===== src/rtl/hex_seg_pkg.sv =====
// Shared definitions for the seven-segment scanner decoder: pattern table,
// FSM states and error cause codes.
package hex_seg_pkg;

  typedef enum logic [1:0] {
    S_HI  = 2'b00,
    S_MID = 2'b01,
    S_LO  = 2'b10
  } state_e;

  localparam logic [1:0] ERR_NONE     = 2'b00;
  localparam logic [1:0] ERR_ILLEGAL  = 2'b01;
  localparam logic [1:0] ERR_SEQUENCE = 2'b10;

  // Active-low {g,f,e,d,c,b,a} pattern for each nibble, index = nibble value.
  localparam logic [15:0][6:0] SEG_TABLE = {
    7'h0E, 7'h06, 7'h21, 7'h46, 7'h03, 7'h08, 7'h10, 7'h00,
    7'h58, 7'h02, 7'h12, 7'h19, 7'h30, 7'h24, 7'h79, 7'h40
  };

endpackage


===== src/rtl/seg7_to_nibble.sv =====
// Combinational lookup of an active-low segment pattern into its hex nibble;
// legal_o is low for any pattern outside the table.
module seg7_to_nibble
  import hex_seg_pkg::*;
(
  input  logic [6:0] seg_i,
  output logic [3:0] nibble_o,
  output logic       legal_o
);

  always_comb begin
    nibble_o = 4'h0;
    legal_o  = 1'b0;
    for (int i = 0; i < 16; i++) begin
      if (seg_i == SEG_TABLE[i[3:0]]) begin
        nibble_o = i[3:0];
        legal_o  = 1'b1;
      end
    end
  end

endmodule


===== src/rtl/hex_seg_decode.sv =====
// Samples a multiplexed 3-digit seven-segment display, debounces each digit
// and assembles high/middle/low nibbles into a 12-bit word.
module hex_seg_decode
  import hex_seg_pkg::*;
#(
  parameter int unsigned STABLE_CYCLES = 4
) (
  input  logic        clk_i,
  input  logic        rst_ni,
  input  logic [6:0]  seg_i,
  input  logic [2:0]  dig_sel_i,
  output logic [11:0] data_out_o,
  output logic        data_valid_o,
  output logic        err_o,
  output logic [1:0]  err_code_o
);

  localparam logic [3:0] CNT_LAST = 4'(STABLE_CYCLES - 1);
  localparam logic [3:0] CNT_PRE  = 4'(STABLE_CYCLES - 2);

  logic [6:0]  seg_meta_q, seg_sync_q;
  logic [2:0]  sel_meta_q, sel_sync_q;
  logic [9:0]  pair_prev_q;
  logic [3:0]  cnt_q, cnt_d;
  logic        same, one_hot, accept;
  logic [3:0]  nibble;
  logic        legal;

  state_e      state_q, state_d;
  logic [3:0]  hi_q, hi_d, mid_q, mid_d;
  logic [11:0] data_q, data_d;
  logic        valid_q, valid_d, err_q, err_d;
  logic [1:0]  code_q, code_d;

  always_ff @(posedge clk_i or negedge rst_ni) begin
    if (!rst_ni) begin
      seg_meta_q  <= '0;
      seg_sync_q  <= '0;
      sel_meta_q  <= '0;
      sel_sync_q  <= '0;
      pair_prev_q <= '0;
      cnt_q       <= '0;
    end else begin
      seg_meta_q  <= seg_i;
      seg_sync_q  <= seg_meta_q;
      sel_meta_q  <= dig_sel_i;
      sel_sync_q  <= sel_meta_q;
      pair_prev_q <= {sel_sync_q, seg_sync_q};
      cnt_q       <= cnt_d;
    end
  end

  // Accept fires on the edge the counter moves onto its last value, so the
  // saturated count never re-triggers until the pair changes.
  always_comb begin
    same    = ({sel_sync_q, seg_sync_q} == pair_prev_q);
    one_hot = $onehot(sel_sync_q);
    accept  = same && one_hot && (cnt_q == CNT_PRE);
    if (!same || !one_hot) begin
      cnt_d = '0;
    end else if (cnt_q != CNT_LAST) begin
      cnt_d = cnt_q + 4'd1;
    end else begin
      cnt_d = cnt_q;
    end
  end

  seg7_to_nibble u_lookup (
    .seg_i    (seg_sync_q),
    .nibble_o (nibble),
    .legal_o  (legal)
  );

  always_ff @(posedge clk_i or negedge rst_ni) begin
    if (!rst_ni) begin
      state_q <= S_HI;
    end else begin
      state_q <= state_d;
    end
  end

  always_comb begin
    state_d = state_q;
    if (accept) begin
      if (!legal) begin
        state_d = S_HI;
      end else begin
        case (state_q)
          S_HI: begin
            if (sel_sync_q[2]) state_d = S_MID;
          end
          S_MID: begin
            if (sel_sync_q[1])      state_d = S_LO;
            else if (sel_sync_q[0]) state_d = S_HI;
          end
          S_LO: begin
            if (sel_sync_q[2]) state_d = S_MID;
            else               state_d = S_HI;
          end
          default: state_d = S_HI;
        endcase
      end
    end
  end

  // Illegal patterns are classified before any sequence check.
  always_comb begin
    hi_d    = hi_q;
    mid_d   = mid_q;
    data_d  = data_q;
    valid_d = 1'b0;
    err_d   = 1'b0;
    code_d  = code_q;
    if (accept) begin
      if (!legal) begin
        err_d  = 1'b1;
        code_d = ERR_ILLEGAL;
        hi_d   = '0;
        mid_d  = '0;
      end else begin
        case (state_q)
          S_HI: begin
            if (sel_sync_q[2]) hi_d = nibble;
          end
          S_MID: begin
            if (sel_sync_q[2]) begin
              hi_d = nibble;
            end else if (sel_sync_q[1]) begin
              mid_d = nibble;
            end else begin
              err_d  = 1'b1;
              code_d = ERR_SEQUENCE;
              hi_d   = '0;
              mid_d  = '0;
            end
          end
          S_LO: begin
            if (sel_sync_q[2]) begin
              hi_d = nibble;
            end else if (sel_sync_q[0]) begin
              data_d  = {hi_q, mid_q, nibble};
              valid_d = 1'b1;
            end else begin
              err_d  = 1'b1;
              code_d = ERR_SEQUENCE;
              hi_d   = '0;
              mid_d  = '0;
            end
          end
          default: begin
            hi_d  = '0;
            mid_d = '0;
          end
        endcase
      end
    end
  end

  always_ff @(posedge clk_i or negedge rst_ni) begin
    if (!rst_ni) begin
      hi_q    <= '0;
      mid_q   <= '0;
      data_q  <= '0;
      valid_q <= 1'b0;
      err_q   <= 1'b0;
      code_q  <= ERR_NONE;
    end else begin
      hi_q    <= hi_d;
      mid_q   <= mid_d;
      data_q  <= data_d;
      valid_q <= valid_d;
      err_q   <= err_d;
      code_q  <= code_d;
    end
  end

  assign data_out_o   = data_q;
  assign data_valid_o = valid_q;
  assign err_o        = err_q;
  assign err_code_o   = code_q;

endmodule


===== config.mk =====
export PLATFORM = asap7
export DESIGN_NAME = hex_seg_decode
export DESIGN_NICKNAME = d
export VERILOG_FILES = /design/src/rtl/hex_seg_pkg.sv /design/src/rtl/seg7_to_nibble.sv /design/src/rtl/hex_seg_decode.sv
export SDC_FILE = /design/constraint.sdc
export NUM_CORES = 1
export LEC_CHECK = 0
export BUFFER_PORTS_ARGS = -buffer_cell BUFx4_ASAP7_75t_R
export CORE_MARGIN = 1
export CORE_UTILIZATION = 60
export CORNER = WC
export CTS_CLUSTER_SIZE = 40
export DETAILED_ROUTE_END_ITERATION = 8
export MAX_ROUTING_LAYER = M5
export PLACE_DENSITY = 0.83
export SLEW_MARGIN = 20
export SYNTH_ARGS = -nofsm -noshare
export SYNTH_HDL_FRONTEND = slang
export SYNTH_SLANG_ARGS = --single-unit

===== constraint.sdc =====
# times in ps, capacitances in fF
create_clock -name clk_i -period 560 [get_ports clk_i]
set_clock_uncertainty 5 [all_clocks]
set_input_delay 28 -clock clk_i [delete_from_list [all_inputs] [get_ports clk_i]]
set_output_delay 28 -clock clk_i [all_outputs]
set_load 1 [all_outputs]

==> out/results.md, run 1 <==
| Metric | Value | Unit |
|---|---|---|
| CTS sink cnt | 60 | - |
| Via count of the first global-routing pass | 2718 | - |
| Worst slew pin tran | 156 | ps |
| Post-detailed-routing wire length | 708 | um |
| Nature of the critical path startpoint | flop | - |
| Worst Path Max Fanout | 17 | - |
| Category of cells accounting for the largest share of critical-path delay | simple AND/OR/NAND/NOR gates | - |
| Area Overhead vs Synth | 23.4 | % |
| Vias per cell | 6.13 | - |
| Status | complete, no violations | - |
| Final Core Density | 75.5 | % |
| Count of vias placed by the detailed router | 2901 | - |
| Antenna violation net count after detailed routing | 0 | - |
| Antenna diode instance count | 0 | - |
| Gate count after technology mapping | 280 | - |
| IR drop worst, VDD | 1.11 | mV |
| CTS Buf Count | 9 | - |
| Remaining max-slew budget at the tightest pin | 51.3 | % |
| Final-report max-slew violation count | 0 | - |
| Largest net degree at the start of global routing | 61 | - |
| Final-report setup violation count | 0 | - |
| Worst setup path category | flop to flop | - |
| Crit path cell chain | BUFx3 -> AND3x1 -> AND5x1 -> AO21x1 -> OR5x1 -> BUFx3 -> AND4x1 -> AO22x2 | - |
| Master cell of the clock root buffer | BUFx2_ASAP7_75t_R | - |
| Async set-reset flop share out of synthesis | 100 | % |
| Kind of path behind the tightest hold check | primary input to async pin | - |
| Share of final-layout standard cells stronger than drive strength 1 | 34.1 | % |
| Cell row count | 31 | - |
| Horizontal die dimension | 10.5 | um |
| Total Die Area | 110 | um2 |
| Maximum cell stage delay along the critical path | 120 | ps |
| Clock tree from TritonCTS | built | - |
| Post-detail-place hpwl | 519 | um |
| Areal power density over the cells | 2830 | nW/um2 |
| Mapped Avg Cell Area | 0.155 | um2 |
| Total DRC errors in the routed layout | 0 | - |
| Number of I/O port buffers | 27 | - |
| Most Frequent Cell on Critical Path | BUFx3_ASAP7_75t_R | - |
| Yosys warnings | 1 | - |
| Achievable frequency | 1.83 | GHz |
| Sequential share of the synthesized area | 52.3 | % |
| Dominant register cell in the synthesized netlist | DFFASRHQNx1_ASAP7_75t_R | - |
| Routed length per instance | 1.50 | um |
| Tot GR Track Use | 11.0 | % |
| Required @ worst endpoint | 620 | ps |
| Buffer and inverter count on the worst path | 2 | - |
| Detailed Route Iter0 Violations | 79 | - |
| Number of iterations in the first detailed-routing pass | 3 | - |
| Maxcap violations | 0 | - |
| Initial Utilization | 61.2 | % |
| Wire length of the first global-routing pass | 1.20 | mm |
| I/O pin total | 28 | - |
| Synthesized area | 43.4 | um2 |
| Core region area | 71.0 | um2 |
| Number of failing hold endpoints at the final stage | 0 | - |
| Final total negative setup slack | 0 | ps |
| Total gr overflow | 0 | - |
| Routability congestion estimate from global placement | 0.632 | - |
| Worst Setup End Kind | flop | - |
| Bufs on Longest Clock Path | 2 | - |
| Clock edge transition at the registers on the reported setup and hold paths | 50 | ps |
| CP max-delay cell | DFFASRHQNx1_ASAP7_75t_R | - |
| Unique masters post-synth | 39 | - |
| Number of levels the H-tree was split into | 3 | - |
| Net count, final | 418 | - |
| Data arrival time at the worst-slack endpoint | 608 | ps |
| Leakage | 573 | nW |
| #FFs+latches synth | 60 | - |
| Share of the clock period used by the worst path | 97.8 | % |
| Insertion delay to the later sink of the worst-skew pair | 95 | ps |
| Final critical delay including setup and external delays | 548 | ps |
| Filler cell count | 323 | - |
| RSZ-0062 raised after global routing | no | - |
| Die Y | 10.5 | um |
==> cells by family (layout without fill, tap and decap cells) <==
| family | after synthesis | count (layout) | share of synthesized area (%) |
|---|---|---|---|
| AND/OR/NAND/NOR | 78 | 78 | 17.3 |
| buffers and inverters | 69 | 141 | 9.50 |
| flip-flops | 60 | 60 | 52.3 |
| AO/OA/AOI/OAI | 59 | 59 | 16.0 |
| XOR/XNOR | 12 | 12 | 4.43 |
| adder cells (fa/ha/maj) | 1 | 1 | 0.302 |
| other | 1 | 60 | 0.101 |
==> flip-flops by register name, indices dropped and copies added, names as in the netlist, 4 cells and up <==
name	cells
mid_q	4
data_out_o	12
hi_q	4
seg_meta_q	7
cnt_q	4
seg_sync_q	7
pair_prev_q	10
==> layout by cell type (no fill, tap or decap), types with 4 or more instances in the layout <==
cell type                instances
AO22x2_ASAP7_75t_R               4
XNOR2x2_ASAP7_75t_R              9
OA21x2_ASAP7_75t_R              11
INVx1_ASAP7_75t_R               50
AND3x1_ASAP7_75t_R              18
BUFx4_ASAP7_75t_R               27
NOR2x1_ASAP7_75t_R               7
AOI21x1_ASAP7_75t_R             12
BUFx2_ASAP7_75t_R               51
OR3x1_ASAP7_75t_R                4
TIEHIx1_ASAP7_75t_R             60
AND2x2_ASAP7_75t_R               9
AO21x1_ASAP7_75t_R              16
DFFASRHQNx1_ASAP7_75t_R         60
AND4x1_ASAP7_75t_R              23
AND5x1_ASAP7_75t_R               7
==> metal layers <==
| metal | vias up | routed length [um] | global-route usage [%] |
|---|---|---|---|
| M7 | - | 0 | - |
| M6 | 0 | 0 | - |
| M5 | 0 | 24 | 3.21 |
| M4 | 25 | 62 | 2.90 |
| M3 | 154 | 390 | 18.7 |
| M2 | 1577 | 230 | 16.4 |
| M1 | 1145 | - | - |
==> final timing paths <==
| kind | startpoint | end | slack, ps | cells past startpoint |
|---|---|---|---|---|
| worst min-delay path | rst_ni | data_out_o[8] | 4 | 4 |
| worst min register to register | sel_meta_q[1] | sel_sync_q[1] | 55 | 1 |
| worst max-delay path | seg_sync_q[0] | mid_q[3] | 12 | 8 |
| max in group asynchronous | rst_ni | data_out_o[3] | 477 | 4 |
| min in group clk_i | seg_i[1] | seg_meta_q[1] | 11 | 4 |
| worst max register to register | seg_sync_q[0] | mid_q[3] | 12 | 8 |
==> what timing repair did <==
item | CTS | global route
hold buffers | 33 | 0
endpoints found under the hold margin | 70 | 0
setup buffers | 0 | 0
setup endpoints to repair | 0 | 5
==> cell usage after synthesis, types with 2 or more instances <==
library cell,count,share of area (%)
AO22x2_ASAP7_75t_R,4,1.3
AOI21x1_ASAP7_75t_R,12,3.2
OR2x2_ASAP7_75t_R,2,0.40
INVx2_ASAP7_75t_R,3,0.40
XOR2x2_ASAP7_75t_R,3,1.1
OA211x2_ASAP7_75t_R,3,0.81
DFFASRHQNx1_ASAP7_75t_R,60,52
BUFx3_ASAP7_75t_R,7,1.4
BUFx2_ASAP7_75t_R,3,0.50
AO31x2_ASAP7_75t_R,2,1.1
NAND2x1_ASAP7_75t_R,3,0.60
AO21x1_ASAP7_75t_R,16,3.2
BUFx4f_ASAP7_75t_R,2,0.54
AND3x1_ASAP7_75t_R,18,3.6
OR3x1_ASAP7_75t_R,4,0.81
AO32x1_ASAP7_75t_R,3,0.81
OA21x2_ASAP7_75t_R,11,2.6
INVx1_ASAP7_75t_R,50,5.0
NOR2x1_ASAP7_75t_R,7,1.4
AND2x2_ASAP7_75t_R,9,1.8
BUFx6f_ASAP7_75t_R,3,1.0
OR4x1_ASAP7_75t_R,2,0.47
AND5x1_ASAP7_75t_R,7,1.9
AND4x1_ASAP7_75t_R,23,5.4
XNOR2x2_ASAP7_75t_R,9,3.3
==> worst reg2reg max path, stage delays in order, from the launching register on <==
cell	delay, ps
DFFASRHQNx1_ASAP7_75t_R	120
BUFx3_ASAP7_75t_R	54
AND3x1_ASAP7_75t_R	40
AND5x1_ASAP7_75t_R	65
AO21x1_ASAP7_75t_R	27
OR5x1_ASAP7_75t_R	42
BUFx3_ASAP7_75t_R	58
AND4x1_ASAP7_75t_R	69
AO22x2_ASAP7_75t_R	38
==> report_power, final <==
part	total [mW]	internal, mW	switching (mW)	leakage [nW]
clock network	0.0601	0.0224	0.0377	19.8
logic	0.0215	0.00973	0.0113	425
registers	0.0702	0.0678	0.00223	129
total	0.152	0.0999	0.0513	573
==> cell type report <==
| class | instances | area [um2] | area share (%) |
|---|---|---|---|
| inverters | 53 | 2.36 | 4.41 |
| repair buffers | 72 | 6.18 | 11.5 |
| multi-input cells | 150 | 16.5 | 30.8 |
| flip-flops and latches | 60 | 22.7 | 42.4 |
| well taps | 62 | 1.81 | 3.37 |
| tie cells | 60 | 2.62 | 4.90 |
| clock inverters | 5 | 0.437 | 0.816 |
| clock buffers | 11 | 0.904 | 1.69 |
==> per-stage QoR <==
stage	total power, mW	setup WS (ps)	hold WS (ps)	instances	cell area, um2
4_1_cts	0.151	3.88	6.92	473	53.6
6_report	0.152	12.2	3.68	473	53.6
5_1_grt	0.157	2.74	1.81	473	53.6
3_3_place_gp	0.0898	26.7	41.5	424	49.7
2_1_floorplan	0.0865	53.8	-5.25	339	46.0
3_5_place_dp	0.0902	17.2	41.6	424	49.7
Power figures use the tool's default switching activity.
==> run 2, diff against run 1 <==
Settings changed: CTS_BUF_LIST set to BUFx16f_ASAP7_75t_R, PLACE_DENSITY 0.83 to not set, PLACE_DENSITY_LB_ADDON set to 0.08.
==> run 2 against run 1 <==
Net effect: cell area increased by 1.6%; first-iteration DRC count decreased by 11%; cell count down 3.4%; sequential power grew 2%; die area did not move; non-clock buffer count is 16 lower; total power is 50% higher; highest routed layer unchanged.
==> out/results.md, run 2 (same netlist as run 1, synthesis figures left out) <==
| Metric | Value | Unit | vs previous |
|---|---|---|---|
| CTS Buf Count | 9 | - | unchanged |
| Insertion delay to the later sink of the worst-skew pair | 64 | ps | -31 ps |
| Status | complete, no violations | - |  |
| Maxcap violations | 0 | - | unchanged |
| Via count of the first global-routing pass | 2757 | - | +1.4% |
| Commonest non-fill, non-tap cells in the layout | DFFASRHQNx1_ASAP7_75t_R (60), TIEHIx1_ASAP7_75t_R (60), INVx1_ASAP7_75t_R (50), BUFx4_ASAP7_75t_R (27), BUFx2_ASAP7_75t_R (26) | - |  |
| Vias per cell | 6.38 | - | +4.0% |
| Number of flip-flops in the largest register | 12 | - | unchanged |
| Antenna violation net count after detailed routing | 0 | - | unchanged |
| Share of final-layout standard cells stronger than drive strength 1 | 31.4 | % | -2.7 points |
| Detailed Route Iter0 Violations | 70 | - | -11% |
| Total DRC errors in the routed layout | 0 | - | unchanged |
| Cell row count | 31 | - | unchanged |
| Filler cell count | 345 | - | +6.8% |
| Largest net degree at the start of global routing | 61 | - | unchanged |
| Clock tree from TritonCTS | built | - |  |
| I/O pin total | 28 | - | unchanged |
| Remaining max-slew budget at the tightest pin | 32.6 | % | -19 points |
| Worst slew pin tran | 216 | ps | +59.7 ps |
| Leakage | 609 | nW | +6.2% |
| Master cell of the clock root buffer | BUFx16f_ASAP7_75t_R | - |  |
| Number of levels the H-tree was split into | 3 | - | unchanged |
| Resized cells post-CTS | 0 | - |  |
| Clock edge transition at the registers on the reported setup and hold paths | 15 | ps | -36 ps |
| Final critical delay including setup and external delays | 540 | ps | -7.62 ps |
| Required @ worst endpoint | 584 | ps | -35 ps |
| Antenna diode instance count | 0 | - | unchanged |
| Worst reg-to-reg setup slack | 20 | ps | +8 ps |
| Internal Power | 0.167 | mW | +67% |
| Total gr overflow | 0 | - | unchanged |
| Bufs on Longest Clock Path | 2 | - | unchanged |
| Nature of the critical path startpoint | flop | - |  |
| Final-report setup violation count | 0 | - | unchanged |
| Final total negative setup slack | 0 | ps | unchanged |
| Worst setup path category | flop to flop | - |  |
| Post-detailed-routing wire length | 731 | um | +3.2% |
| Part of the total power dissipated in the clock network | 59.8 | % | +20 points |
| Storage cell area | 22.7 | um2 | unchanged |
| Data arrival time at the worst-slack endpoint | 565 | ps | -43 ps |
| Reg-to-reg startpoint | seg_sync_q[1] | - |  |
| Total chip power | 0.227 | mW | +50% |
| Gate power share | 8.7 | % | -5.4 points |
| Footprint of the multi-input gates | 16.5 | um2 | unchanged |
| Wire length of the first global-routing pass | 1.22 | mm | +2.1% |
| Areal power density over the cells | 4170 | nW/um2 | +47% |
| Number of I/O port buffers | 27 | - | unchanged |
| Number of failing hold endpoints at the final stage | 0 | - | unchanged |
| Area Overhead vs Synth | 25.3 | % |  |
| Die Y | 10.5 | um | unchanged |
| Core region area | 71.0 | um2 | unchanged |
| Share of power burned in registers | 31.5 | % | -15 points |
| IR drop worst, VDD | 1.96 | mV | +76% |
| Switching share of power | 26.1 | % | -7.6 points |
| Tot GR Track Use | 11.3 | % | +0.22 points |
| Initial Utilization | 61.2 | % | unchanged |
| Routability congestion estimate from global placement | 0.600 | - | -5.1% |
| Routed length per instance | 1.60 | um | +6.9% |
| Post-detail-place hpwl | 527 | um | +1.5% |
| Horizontal die dimension | 10.5 | um | unchanged |
| Kind of path behind the tightest hold check | primary input to async pin | - |  |
| Endpoint of the lowest-slack register-to-register path | mid_q[1] | - |  |
| Share of the clock period used by the worst path | 96.5 | % | -1.4 points |
| Achievable frequency | 1.85 | GHz | +1.4% |
| Worst Path Max Fanout | 25 | - | +8 |
| RSZ-0062 raised after global routing | no | - |  |
| Number of iterations in the first detailed-routing pass | 4 | - | +1 |
| Worst Setup End Kind | flop | - |  |
| Final-report max-slew violation count | 0 | - | unchanged |
| Total Die Area | 110 | um2 | unchanged |
| Count of vias placed by the detailed router | 2915 | - | +0.48% |
| CTS sink cnt | 60 | - | unchanged |
| Net count, final | 402 | - | -3.8% |
| Sw power | 0.0594 | mW | +16% |
| Register-to-Register Path Depth | 8 | - | unchanged |
run 2: power by group through the flow:
stage                     logic [mW]  clock network [mW]  registers (mW)
final                         0.0198               0.136          0.0714
after global routing          0.0208               0.140          0.0716
after CTS                     0.0195               0.136          0.0715
after detailed placement      0.0177                   0          0.0725
after global placement        0.0175                   0          0.0724
after floorplan               0.0150                   0          0.0716
run 2: worst max-delay path by stage:
stage | from | to | slack (ps) | cells past startpoint
after floorplan | seg_sync_q[0] | data_out_o[10] | 54 | 9
after global placement | seg_sync_q[0] | mid_q[3] | 44 | 8
after detailed placement | seg_sync_q[1] | mid_q[1] | 32 | 8
after CTS | seg_sync_q[1] | mid_q[1] | 25 | 8
after global routing | seg_sync_q[1] | mid_q[1] | 4 | 8
final | seg_sync_q[1] | mid_q[1] | 20 | 8
run 2: final cells by class:
cell class / instances / area share (%)
Clock buffer: 9 / 5.30
Clock inverter: 7 / 0.937
Inverter: 53 / 4.34
Multi-Input combinational cell: 150 / 30.4
Sequential cell: 60 / 41.8
Tap cell: 62 / 3.32
Tie cell: 60 / 4.82
Timing Repair Buffer: 56 / 9.13
run 2: timing repair:
action,in CTS,in global routing
hold buffers,20,0
setup endpoints to repair,0,0
endpoints found under the hold margin,10,0
setup buffers,0,0
run 2: routing by layer:
layer / wire length, um / GRT usage, % / share of wire, % / vias up
M1: - / - / - / 1113
M2: 244 / 17.2 / 33 / 1630
M3: 405 / 18.8 / 55 / 143
M4: 57 / 2.61 / 7.8 / 29
M5: 24 / 3.52 / 3.3 / 0
M6: 0 / - / 0 / 0
M7: 0 / - / 0 / -
run 2: worst max-delay path, cell delays in order (launching register included):
cell and delay [ps]:
DFFASRHQNx1_ASAP7_75t_R 99, BUFx2_ASAP7_75t_R 56, INVx1_ASAP7_75t_R 38, AND5x1_ASAP7_75t_R 65, AO21x2_ASAP7_75t_R 38, OR5x1_ASAP7_75t_R 48, BUFx6f_ASAP7_75t_R 49, AND4x1_ASAP7_75t_R 66
AO22x2_ASAP7_75t_R 38
run 2: stage by stage:
stage                     hold WS, ps  setup WS, ps  util, %  instances  instance area [um2]
after floorplan                 -5.25          53.8        -        339                 46.0
after global placement           41.5          44.0     69.9        421                 49.6
after detailed placement         41.6          31.6     69.9        421                 49.6
after CTS                        9.89          25.1     76.7        457                 54.4
after global routing             7.24          3.98     76.7        457                 54.4
final                            2.33          19.8     76.7        457                 54.4
==> run 3, diff against run 2 <==
Settings changed: CTS_BUF_LIST BUFx16f_ASAP7_75t_R to not set, PLACE_DENSITY set to 0.82, PLACE_DENSITY_LB_ADDON 0.08 to not set.
==> run 3 against run 2 <==
Net effect: sequential share of layout area rose by 0.54 points; cell count increased by 3.3%; non-clock buffer count rose by 17; sequential cell count stayed put; critical path depth did not move; critical endpoint is now mid_q[0]; largest cell class unchanged.
==> out/results.md, run 3 (same netlist as run 1, synthesis figures left out) <==
| Metric | Value | Unit | vs previous |
|---|---|---|---|
| Status | complete, no violations | - |  |
| Minimum setup slack in the final design | 11.9 | ps | -7.88 ps |
| I/O pin total | 28 | - | unchanged |
| Total Die Area | 110 | um2 | unchanged |
| Cell row count | 31 | - | unchanged |
| Worst slew pin tran | 140 | ps | -75.5 ps |
| Worst Setup End Kind | flop | - |  |
| Gate power share | 14.1 | % | +5.4 points |
| RSZ-0062 raised after global routing | no | - |  |
| Placement-stage cell area | 49.8 | um2 | +0.44% |
| Final critical delay including setup and external delays | 548 | ps | +7.88 ps |
| Tot GR Track Use | 11.5 | % | +0.27 points |
| Master cell of the clock root buffer | BUFx2_ASAP7_75t_R | - |  |
| Detailed Route Iter0 Violations | 111 | - | +59% |
| Final-report setup violation count | 0 | - | unchanged |
| Smallest hold slack | 16.3 | ps | +14.0 ps |
| Worst setup path category | flop to flop | - |  |
| Initial Utilization | 61.2 | % | unchanged |
| Final total negative setup slack | 0 | ps | unchanged |
| Number of flip-flops in the largest register | 12 | - | unchanged |
| Total chip power | 0.154 | mW | -32% |
| Share of power burned in registers | 45.7 | % | +14 points |
| Required @ worst endpoint | 614 | ps | +29 ps |
| Worst reg-to-reg setup slack | 12 | ps | -8 ps |
| Bufs on Longest Clock Path | 2 | - | unchanged |
| Die Y | 10.5 | um | unchanged |
| Net count, final | 419 | - | +4.2% |
| Insertion delay to the later sink of the worst-skew pair | 89 | ps | +25 ps |
| Data arrival time at the worst-slack endpoint | 602 | ps | +37 ps |
| Share of the clock period used by the worst path | 97.9 | % | +1.4 points |
| Number of standard cells in the layout, taps in and fillers out | 472 | - | +3.3% |
| Clock edge transition at the registers on the reported setup and hold paths | 44 | ps | +29 ps |
| Commonest non-fill, non-tap cells in the layout | DFFASRHQNx1_ASAP7_75t_R (60), TIEHIx1_ASAP7_75t_R (60), BUFx2_ASAP7_75t_R (52), INVx1_ASAP7_75t_R (50), BUFx4_ASAP7_75t_R (27) | - |  |
| Wire length of the first global-routing pass | 1.26 | mm | +2.6% |
| Worst Path Max Fanout | 10 | - | -60% |
| Post-detailed-routing wire length | 730 | um | -0.14% |
| Post-detail-place hpwl | 515 | um | -2.2% |
| Final Core Density | 75.7 | % | -0.99 points |
| Vias per cell | 6.19 | - | -2.9% |
| Number of failing hold endpoints at the final stage | 0 | - | unchanged |
| Number of levels the H-tree was split into | 3 | - | unchanged |
| Count of vias placed by the detailed router | 2923 | - | +0.27% |
| CTS Buf Count | 9 | - | unchanged |
| Largest net degree at the start of global routing | 61 | - | unchanged |
| Total DRC errors in the routed layout | 0 | - | unchanged |
| Number of I/O port buffers | 27 | - | unchanged |
| Final-report max-slew violation count | 0 | - | unchanged |
| Share of final-layout standard cells stronger than drive strength 1 | 33.9 | % | +2.5 points |
| Remaining max-slew budget at the tightest pin | 56.2 | % | +24 points |
| Design Area, Final | 53.7 | um2 | -1.3% |
| Routability congestion estimate from global placement | 0.630 | - | +5.1% |
| Placed instance count | 424 | - | +0.71% |
| Register-to-Register Path Depth | 8 | - | unchanged |
| Area Overhead vs Synth | 23.7 | % |  |
| IR drop worst, VDD | 1.07 | mV | -45% |
| Routed length per instance | 1.55 | um | -3.3% |
| Number of iterations in the first detailed-routing pass | 4 | - | unchanged |
| Sw power | 0.0460 | mW | -23% |
| Areal power density over the cells | 2870 | nW/um2 | -31% |
| Horizontal die dimension | 10.5 | um | unchanged |
| Leakage | 578 | nW | -5.0% |
| Kind of path behind the tightest hold check | primary input to async pin | - |  |
| Total gr overflow | 0 | - | unchanged |
| CTS sink cnt | 60 | - | unchanged |
| Antenna violation net count after detailed routing | 0 | - | unchanged |
| Part of the total power dissipated in the clock network | 40.2 | % | -20 points |
| Maxcap violations | 0 | - | unchanged |
| Clock tree from TritonCTS | built | - |  |
| Worst-case setup slack after placement | 26.8 | ps | -4.81 ps |
| Antenna diode instance count | 0 | - | unchanged |
| Internal Power | 0.108 | mW | -36% |
| Achievable frequency | 1.82 | GHz | -1.4% |
| Nature of the critical path startpoint | flop | - |  |
| Switching share of power | 29.8 | % | +3.7 points |
| Via count of the first global-routing pass | 2818 | - | +2.2% |
| Core region area | 71.0 | um2 | unchanged |
-- run 3: changes by cell type in the layout (fill, tap and decap cells not counted) --
cell                 delta
INVx2_ASAP7_75t_R       -2
BUFx16f_ASAP7_75t_R     -9
BUFx10_ASAP7_75t_R      +1
BUFx2_ASAP7_75t_R      +26
INVx4_ASAP7_75t_R       -2
BUFx8_ASAP7_75t_R       +3
INVx3_ASAP7_75t_R       -2
-- run 3: path summary, 6_finish.rpt --
kind	startpoint	end
worst min register to register	seg_meta_q[2]	seg_sync_q[2]
worst min-delay path	rst_ni	data_out_o[6]
max in group asynchronous	rst_ni	seg_meta_q[1]
min in group clk_i	seg_i[5]	seg_meta_q[5]
worst max register to register	seg_sync_q[0]	mid_q[0]
worst max-delay path	seg_sync_q[0]	mid_q[0]
-- run 3: power groups by stage --
stage | logic (mW) | clock network [mW] | registers (mW)
after floorplan | 0.0150 | 0 | 0.0716
after global placement | 0.0179 | 0 | 0.0722
after detailed placement | 0.0181 | 0 | 0.0724
after CTS | 0.0213 | 0.0622 | 0.0703
after global routing | 0.0230 | 0.0656 | 0.0705
final | 0.0217 | 0.0620 | 0.0703
-- run 3: timing repair --
action	4_1_cts	5_1_grt
setup buffers	0	1
hold buffers	33	0
setup endpoints to repair	0	3
hold endpoints to repair	70	0
-- run 3: per-layer routing --
layer	GRT usage [%]	wire length, um
M2	17.2	237
M3	19.4	401
M4	2.87	63
M5	3.56	27
M6	-	0
M7	-	0
-- run 3: area by class of cell --
cell class / instances / area [um2]
multi-input combinational: 150 / 16.5
inverter: 53 / 2.36
tie: 60 / 2.62
clock inverter: 1 / 0.0729
timing repair buffer: 73 / 6.31
tap: 62 / 1.81
clock buffer: 13 / 1.28
sequential: 60 / 22.7
fill: 329 / 17.2
-- run 3: worst max-delay path, stage by stage (launching register included) --
cell	delay [ps]
DFFASRHQNx1_ASAP7_75t_R	113
BUFx2_ASAP7_75t_R	43
XOR2x2_ASAP7_75t_R	48
AND5x1_ASAP7_75t_R	61
OA21x2_ASAP7_75t_R	41
OR5x1_ASAP7_75t_R	54
BUFx2_ASAP7_75t_R	61
AO21x1_ASAP7_75t_R	48
AO22x2_ASAP7_75t_R	42
